===== src/rtl/pwm_ramp_ctrl.sv =====
// Speed/direction sequencer for one drive motor: ramps the pwm duty code toward
// a commanded target, inserting a braked dead time around every direction reversal.
module pwm_ramp_ctrl #(
  parameter int PW_W     = 3,
  parameter int MAX_PW   = 5,
  parameter int RAMP_DIV = 16,
  parameter int DEAD_CYC = 8
) (
  input  logic            clk,
  input  logic            rst,
  input  logic            cmd_valid,
  output logic            cmd_ready,
  input  logic [PW_W-1:0] cmd_speed,
  input  logic            cmd_dir,
  input  logic            estop,
  output logic [PW_W-1:0] pulse_width,
  output logic            dir,
  output logic            brake,
  output logic            at_target
);

  localparam int RW = $clog2(RAMP_DIV);
  localparam int DW = $clog2(DEAD_CYC + 1);
  localparam logic [PW_W-1:0] MAX_CODE = PW_W'(MAX_PW);

  typedef enum logic [1:0] {RUN, DEAD, ESTOP} state_t;

  state_t          state;
  logic [PW_W-1:0] tgt_speed;
  logic            tgt_dir;
  logic [RW-1:0]   ramp_cnt;
  logic [DW-1:0]   dead_cnt;
  logic [PW_W-1:0] sat_speed;
  logic [PW_W-1:0] desired;

  assign cmd_ready = (state != ESTOP);
  assign at_target = (state == RUN) && (pulse_width == tgt_speed) && (dir == tgt_dir);
  assign sat_speed = (cmd_speed > MAX_CODE) ? MAX_CODE : cmd_speed;
  // A pending reversal first drives the duty down to zero.
  assign desired   = (dir != tgt_dir) ? '0 : tgt_speed;

  always_ff @(posedge clk) begin
    if (rst) begin
      state       <= RUN;
      tgt_speed   <= '0;
      tgt_dir     <= 1'b0;
      ramp_cnt    <= '0;
      dead_cnt    <= '0;
      pulse_width <= '0;
      dir         <= 1'b0;
      brake       <= 1'b0;
    end else if (estop) begin
      state       <= ESTOP;
      tgt_speed   <= '0;
      ramp_cnt    <= '0;
      dead_cnt    <= '0;
      pulse_width <= '0;
      brake       <= 1'b1;
    end else begin
      if (cmd_valid && cmd_ready) begin
        tgt_speed <= sat_speed;
        tgt_dir   <= cmd_dir;
      end
      unique case (state)
        RUN: begin
          if (pulse_width == desired) begin
            ramp_cnt <= '0;
            if (dir != tgt_dir) begin
              state    <= DEAD;
              brake    <= 1'b1;
              dead_cnt <= '0;
            end
          end else if (ramp_cnt == RW'(RAMP_DIV - 1)) begin
            ramp_cnt    <= '0;
            pulse_width <= (pulse_width < desired) ? pulse_width + 1'b1 : pulse_width - 1'b1;
          end else begin
            ramp_cnt <= ramp_cnt + 1'b1;
          end
        end
        DEAD: begin
          pulse_width <= '0;
          brake       <= 1'b1;
          // Dead time always runs to completion; late commands only move the target.
          if (dead_cnt == DW'(DEAD_CYC - 1)) begin
            dead_cnt <= '0;
            dir      <= tgt_dir;
            brake    <= 1'b0;
            state    <= RUN;
          end else begin
            dead_cnt <= dead_cnt + 1'b1;
          end
        end
        ESTOP: begin
          brake <= 1'b0;
          state <= RUN;
        end
        default: state <= RUN;
      endcase
    end
  end

endmodule


===== config.mk =====
export PLATFORM = asap7
export DESIGN_NAME = pwm_ramp_ctrl
export DESIGN_NICKNAME = d
export VERILOG_FILES = /design/src/rtl/pwm_ramp_ctrl.sv
export SDC_FILE = /design/constraint.sdc
export NUM_CORES = 1
export LEC_CHECK = 0
export BUFFER_PORTS_ARGS = -buffer_cell BUFx2_ASAP7_75t_R
export CAP_MARGIN = 0
export CORE_MARGIN = 2
export CORE_UTILIZATION = 40
export CORNER = WC
export CTS_BUF_LIST = BUFx4_ASAP7_75t_R
export DETAILED_ROUTE_END_ITERATION = 16
export PLACE_DENSITY = 0.7
export SLEW_MARGIN = 20
export SYNTH_ARGS = -nofsm -noshare
export SYNTH_HDL_FRONTEND = slang
export SYNTH_SLANG_ARGS = --single-unit

===== constraint.sdc =====
# times in ps, capacitances in fF
create_clock -name clk -period 870 [get_ports clk]
set_input_delay 174 -clock clk [delete_from_list [all_inputs] [get_ports clk]]
set_output_delay 174 -clock clk [all_outputs]
set_load 0.5 [all_outputs]

* After elaboration in Yosys (flattened, before gate mapping)
Cells that the tools add are included.
** Storage, ports and cells
- Register bits :: 19
- Input port bits :: 8
- Output and inout port bits :: 7
** Operators by class
- $add $sub $neg :: 4
- $lt $le $gt $ge :: 2
- Eq/ne operators :: 17
- Muxes and demuxes :: 22
- Bitwise logic cells :: 1
- Reductions and logical operators :: 14
** Operator list (count)
- $mux W4 :: 5
- $reduce_and A3 Y1 :: 6
- $mux W3 :: 5
- $add A4 B1 Y4 const B :: 2
- $mux W2 :: 4
- $pmux W4 S2 :: 1
- $eq A3 B3 Y1 :: 2
- $ne A2 B1 Y1 const B :: 3
- $ne A2 B2 Y1 const B :: 3
- $ne A3 B2 Y1 const B :: 2
- $pmux W3 S2 :: 1
- $eq A4 B3 Y1 const B :: 1
- $eq A4 B4 Y1 const B :: 1
- $mux W1 :: 4
- $pmux W2 S2 :: 1
- $reduce_bool A4 Y1 :: 1
- $add A3 B1 Y3 const B :: 1
- $gt A3 B3 Y1 const B :: 1
- $logic_and A1 B1 Y1 :: 3
- $lt A3 B3 Y1 :: 1
- $ne A3 B3 Y1 const B :: 1
- $pmux W1 S3 :: 1
- $sub A3 B1 Y3 const B :: 1
- $eq A2 B1 Y1 const B :: 1
- other kinds (8) :: 8

* Longest topological paths before layout
Gate-level depths: netlist of run 1.
- Word-level depth :: 7
- Mapped depth :: 7
- Depth with buffers taken out :: 7

* Worst setup path after synthesis of run 1
No wires, ideal clock.
- Path kind :: flip-flop to output port
- Start :: reg pulse_width[1]
- End :: out at_target
- Arrival :: 254.8 ps
- Required time :: 696.0 ps
- Setup slack :: 441.2 ps
- Stages on the path, launching flop included :: 4
- Cell sequence :: DFFHQNx1 XOR2x2 OR5x2 INVx1
** Between the ends
- Word-level cells in the longest chain between the ends :: 3
** RTL lines
- from (decl) :: line 16 : output logic [PW_W-1:0] pulse_width,
- from (signal assigned) :: line 75 : pulse_width <= (pulse_width < desired) ? pulse_width + 1'b1 : pulse_width - 1'b1;
- $eq A3 B3 Y1 :: line 37 : assign at_target = (state == RUN) && (pulse_width == tgt_speed) && (dir == tgt_dir);
- $logic_and A1 B1 Y1 (2 in series) :: line 37
- to (decl) :: line 19 : output logic at_target
Every way passes these cells.

* Worst setup path after layout of run 1
- Start :: reg state[1]
- End :: out at_target
** Between the ends
- Word-level cells in the longest chain between the ends :: 3
** RTL lines
- from (decl) :: line 28 : state_t state;
- from (signal assigned) :: line 44 : state <= RUN;
- from (signal assigned) :: line 53 : state <= ESTOP;
- from (signal assigned) :: line 69 : state <= DEAD;
- $logic_not A2 Y1 :: line 37
- $logic_and A1 B1 Y1 (2 in series) :: line 37
Every way passes these cells.

==> impl_metrics.json, run 1 <==
{
  "drt_iter0_markers": 13,
  "pwr-share-comb_pct": 14.9,
  "htreeDepth": 1,
  "num_antenna_cells": 0,
  "tritoncts": "built",
  "synth_flop_cell": "DFFHQNx1",
  "synth_most_common_cell": "DFFHQNx1",
  "drive_above_1_share_pct": 38.0,
  "ys_async_sr_fraction_pct": 0,
  "rsz0062_at_grt": "false",
  "seqPwrFrac_pct": 53.5,
  "synth_seq_cells": 19,
  "finalSetupTns_ps": 0,
  "drc_errors": 0,
  "drt_wl_total_um": 284,
  "cp_max_fo": 8,
  "p_int_mw": 0.0303,
  "place_ws_ps": 395,
  "hold_buffers": 0,
  "design_area_um2": 18.7,
  "cts.sinks": 19,
  "slew_violations": 0,
  "total_leakage_power_nw": 238,
  "first_pass_iters": 2,
  "clock_latency_ps": 74,
  "clkPwrFrac_pct": 31.6,
  "die_h_um": 10.4,
  "synth_top_area_share_pct": 33.6,
  "hold_class": "flip-flop to flip-flop",
  "crit_path_start_kind": "flip-flop",
  "netlist_area_um2": 16.5,
  "power_density_nw_per_um2": 2140,
  "numPortBuffers": 14,
  "clk_pin_slew_ps": 32,
  "cts_buffers": 3,
  "fin_ws_ps": 308,
  "final_util_pct": 47.8,
  "layout.nets": 152,
  "drtAntennaViolNets": 0,
  "synth_fp_nets": 139,
  "setup_viol": 0,
  "timing.critical_path.arrival_ps": 388,
  "yosysWarnings": 1,
  "fin_skew_ps": 3.50,
  "placed_cell_area_um2": 18.3,
  "synth_area_leaders": "DFFHQNx1 34%, XOR2x2 4.9%, OR3x1 4.8%, OAI21x1 4.2%, AND2x2 3.7%",
  "total_power_mw": 0.0402,
  "grt_pass1_vias": 1111,
  "swShare_pct": 24.1,
  "row_count": 23,
  "vias": 1128,
  "instances_no_fill": 188,
  "syn_inst": 130,
  "start_util_pct": 42.0,
  "ir_drop_uv": 715,
  "cts_resized": 0,
  "wl_m3_um": 144,
  "synth.yosys.seq_area_share_pct": 33.6,
  "slew_headroom_pct": 57.5,
  "outcome": "complete, no violations",
  "avgSynthCellArea_um2": 0.127,
  "routed_via_density": 6.00,
  "wl_per_cell_um": 1.51,
  "postCtsSetupBuffers": 0,
  "ys_top_cells_by_count": "19 x DFFHQNx1, 13 x INVx1, 9 x OR3x1",
  "die_w_um": 10.4,
  "ys_types": 32,
  "hpwl_um": 227,
  "endpoint_kind": "output pin",
  "dp.cells": 184,
  "wl_m2_um": 102,
  "overflow": 0,
  "max_clock_freq_ghz": 1.78,
  "io_pins": 15,
  "clockBufferDepth": 2,
  "worstMarginPinSlew_ps": 136,
  "wl_m4_um": 30,
  "hold-worst-slack_ps": 106,
  "coreArea_um2": 39.2,
  "clockRootBuffer": "BUFx4",
  "dieArea_um2": 109,
  "grt_start_max_net_pins": 14,
  "final.fill_count": 200,
  "track_usage_pct": 3.28,
  "cap_violations": 0,
  "grt_pass1_wl_um": 475,
  "final_hold_viol_count": 0,
  "gp_congestion": 0.491,
  "period_share_pct": 64.6,
  "cp_data_required_time_ps": 696,
  "critPathKind": "flip-flop to output pin",
  "switchingPower_mw": 0.00967,
  "synth.largest_area_cell": "DFFHQNx1",
  "synthToLayoutAreaGrowth_pct": 13.7,
  "period_needed_ps": 562
}
## path summary, 6_finish.rpt
check / from / end / slack (ps) / cells after the start
worst min register to register: ramp_cnt[1] / ramp_cnt[1] / 106 / 2
worst min-delay path: ramp_cnt[1] / ramp_cnt[1] / 106 / 2
worst max-delay path: state[1] / at_target / 308 / 4
worst max register to register: pulse_width[0] / pulse_width[2] / 439 / 7
## metal layers
metal	global-route usage [%]	up-vias	share of wire, %
M4	1.83	10	11
M3	7.03	53	51
M7	0	-	0
M1	-	468	-
M5	1.13	0	2.5
M6	0	0	0
M2	5.92	597	36
## power groups by stage
stage,logic (mW),clock network (mW),registers [mW]
finish,0.00600,0.0127,0.0215
global route,0.00632,0.0135,0.0215
CTS,0.00602,0.0129,0.0215
detailed placement,0.00601,0,0.0223
global placement,0.00596,0,0.0223
floorplan,0.00522,0,0.0220
## cell type report
type,instances,area [µm²],share of cell area (%)
flip-flops and latches,19,5.54,29.6
repair buffers,14,1.02,5.45
well taps,46,1.34,7.16
inverters,16,0.773,4.12
clock buffers,4,0.408,2.18
multi-input cells,89,9.65,51.5
## worst max-delay path, stage by stage, from the launching register on
cell	delay, ps
DFFHQNx1	132
NAND2x1	48
OR5x2	90
INVx1	16
BUFx2	27
## cell families after synthesis
kind of cell / after synthesis / share of synthesized area [%]
simple gates: 48 / 27.7
compound gates: 32 / 21.9
buf+inv: 22 / 7.79
flops: 19 / 33.6
xor+xnor: 7 / 6.90
fa+ha+maj: 2 / 2.04
## sequential cells by signal, summed over array words and instances (netlist names)
| signal | flops |
|---|---|
| brake | 1 |
| dead_cnt | 4 |
| dir | 1 |
| pulse_width | 3 |
| ramp_cnt | 4 |
| state | 2 |
| tgt_dir | 1 |
| tgt_speed | 3 |
## placed cells by master, fill, tap and decap left out, drive strengths merged
master	n
OA22	1
OR3	9
AOI21	4
OAI22	2
OA21	6
AND4	6
INV	16
XNOR2	2
OA211	3
OR4	3
XOR2	5
FA	1
NOR3	2
AND3	6
OA31	1
NOR2	3
OR5	2
AO21	9
BUF	18
MAJ	1
DFFHQN	19
OAI21	6
AND2	7
NAND2	7
OR2	3
(Power assumes the default switching activity.)
==> run 2: changes to the inputs <==
--- a/config.mk
+++ b/config.mk
@@ -12,7 +12,7 @@
 export CORNER = WC
 export CTS_BUF_LIST = BUFx4_ASAP7_75t_R
 export DETAILED_ROUTE_END_ITERATION = 16
-export PLACE_DENSITY = 0.7
+export PLACE_DENSITY = 0.72
 export SLEW_MARGIN = 20
 export SYNTH_ARGS = -nofsm -noshare
 export SYNTH_HDL_FRONTEND = slang
==> constraint.sdc (replaced) <==
# times in ps, capacitances in fF
create_clock -name clk -period 480 [get_ports clk]
set_input_delay 96 -clock clk [delete_from_list [all_inputs] [get_ports clk]]
set_output_delay 96 -clock clk [all_outputs]
set_load 0.5 [all_outputs]
==> impl_metrics.json, run 2 (synthesis gave the netlist of run 1 again) <==
{
  "finalSetupTns_ps": 0,
  "max_stage_delay_ps": 114,
  "postCtsSetupBuffers": 0,
  "first_pass_iters": 2,
  "routed_via_density": 6.09,
  "crit_path_start_kind": "flip-flop",
  "cp_max_fo": 5,
  "slew_headroom_pct": 58.8,
  "cp_slowest_cell": "DFFHQNx1",
  "critPathKind": "flip-flop to output pin",
  "power_density_nw_per_um2": 3840,
  "vias": 1164,
  "crit_family": "flip-flops",
  "endpoint_kind": "output pin",
  "grt_pass1_wl_um": 489,
  "clock_latency_ps": 75,
  "grt_start_max_net_pins": 14,
  "period_share_pct": 97.8,
  "start_util_pct": 42.0,
  "io_pins": 15,
  "clk_pin_slew_ps": 34,
  "path_cells": "XOR2x2 -> OR5x2 -> INVx1 -> BUFx2",
  "cts_buffers": 3,
  "wl_per_cell_um": 1.50,
  "synthToLayoutAreaGrowth_pct": 15.2,
  "setup_viol": 0,
  "period_needed_ps": 469,
  "die_w_um": 10.4,
  "final.fill_count": 205,
  "num_antenna_cells": 0,
  "layout.nets": 155,
  "drt_iter0_markers": 16,
  "timing.critical_path.arrival_ps": 373,
  "final_util_pct": 48.4,
  "outcome": "complete, no violations",
  "layout_commonest_cell": "DFFHQNx1",
  "place_ws_ps": 62.1,
  "row_count": 23,
  "total_leakage_power_nw": 244,
  "htreeDepth": 1,
  "drtAntennaViolNets": 0,
  "clockBufferDepth": 2,
  "drive_above_1_share_pct": 40.0,
  "track_usage_pct": 3.38,
  "max_clock_freq_ghz": 2.13,
  "mostFrequentLayoutCells": "18 x DFFHQNx1, 16 x BUFx2, 13 x INVx1, 9 x OR3x1",
  "die_h_um": 10.4,
  "coreArea_um2": 39.2,
  "slew_violations": 0,
  "hold_class": "input port to flip-flop",
  "grt_pass1_vias": 1148,
  "cp_num_buf_inv": 2,
  "drc_errors": 0,
  "gp_congestion": 0.502,
  "ir_drop_uv": 1370,
  "top_regs": "dead_cnt (4), ramp_cnt (4)",
  "drt_wl_total_um": 287,
  "numPortBuffers": 14,
  "fin_ws_ps": 10.6,
  "final_hold_viol_count": 0,
  "worstMarginPinSlew_ps": 132,
  "overflow": 0,
  "cap_violations": 0,
  "cts.sinks": 19,
  "fin_skew_ps": 4.31,
  "tritoncts": "built",
  "dieArea_um2": 109,
  "hpwl_um": 235,
  "cp_data_required_time_ps": 384,
  "clockRootBuffer": "BUFx4"
}
## run 2: cell types whose count changed in the layout (fill, tap and decap cells not counted), sizes merged
cell  delta
BUF      +3
## run 2: worst reg2reg max path: cells and delay by family, from the launching register on
kind / cells / stage delay, ps
compound gates: 1 / 34
xor+xnor: 2 / 132
fa+ha+maj: 2 / 95
flops: 1 / 101
simple gates: 1 / 40
## run 2: through the flow
step / total power [mW] / area [µm²] / cells / hold WS (ps)
6_report: 0.0730 / 19.0 / 191 / 38.8
5_1_grt: 0.0748 / 19.0 / 191 / 39.4
4_1_cts: 0.0732 / 19.0 / 191 / 39.1
3_5_place_dp: 0.0512 / 18.5 / 187 / 104
3_3_place_gp: 0.0510 / 18.5 / 187 / 102
2_1_floorplan: 0.0492 / 16.5 / 130 / 87.3
## run 2: layout make-up
cell class | instances | area [µm²] | share of cell area, %
repair buffers | 17 | 1.25 | 6.61
well taps | 46 | 1.34 | 7.07
flip-flops and latches | 19 | 5.55 | 29.3
clock buffers | 4 | 0.408 | 2.15
inverters | 16 | 0.773 | 4.07
multi-input cells | 89 | 9.65 | 50.8
## run 2: final timing paths
| path | startpoint | endpoint | slack [ps] | depth (start not counted) |
|---|---|---|---|---|
| max | tgt_speed[2] | at_target | 11 | 4 |
| min | rst | dir | 39 | 2 |
| max reg2reg | tgt_dir | pulse_width[2] | 64 | 6 |
| min reg2reg | ramp_cnt[2] | ramp_cnt[2] | 106 | 2 |
## run 2: power by group
part           switching [mW]  internal (mW)
sequential            0.00104         0.0378
clock                  0.0115         0.0117
combinational         0.00524        0.00545
## run 2: metal layers
metal	up-vias	wire length [µm]	global-route usage [%]	share of wire (%)
M6	0	0	0	0
M4	11	28	2.02	9.8
M7	-	0	0	0
M2	631	104	6.04	36
M1	474	-	-	-
M3	48	148	7.37	52
M5	0	6	0.943	2.1
## run 2: what timing repair did
| item | CTS | global route |
|---|---|---|
| resized for setup | 1 | 1 |
| hold buffers | 0 | 0 |
| endpoints found under the setup margin | 1 | 1 |
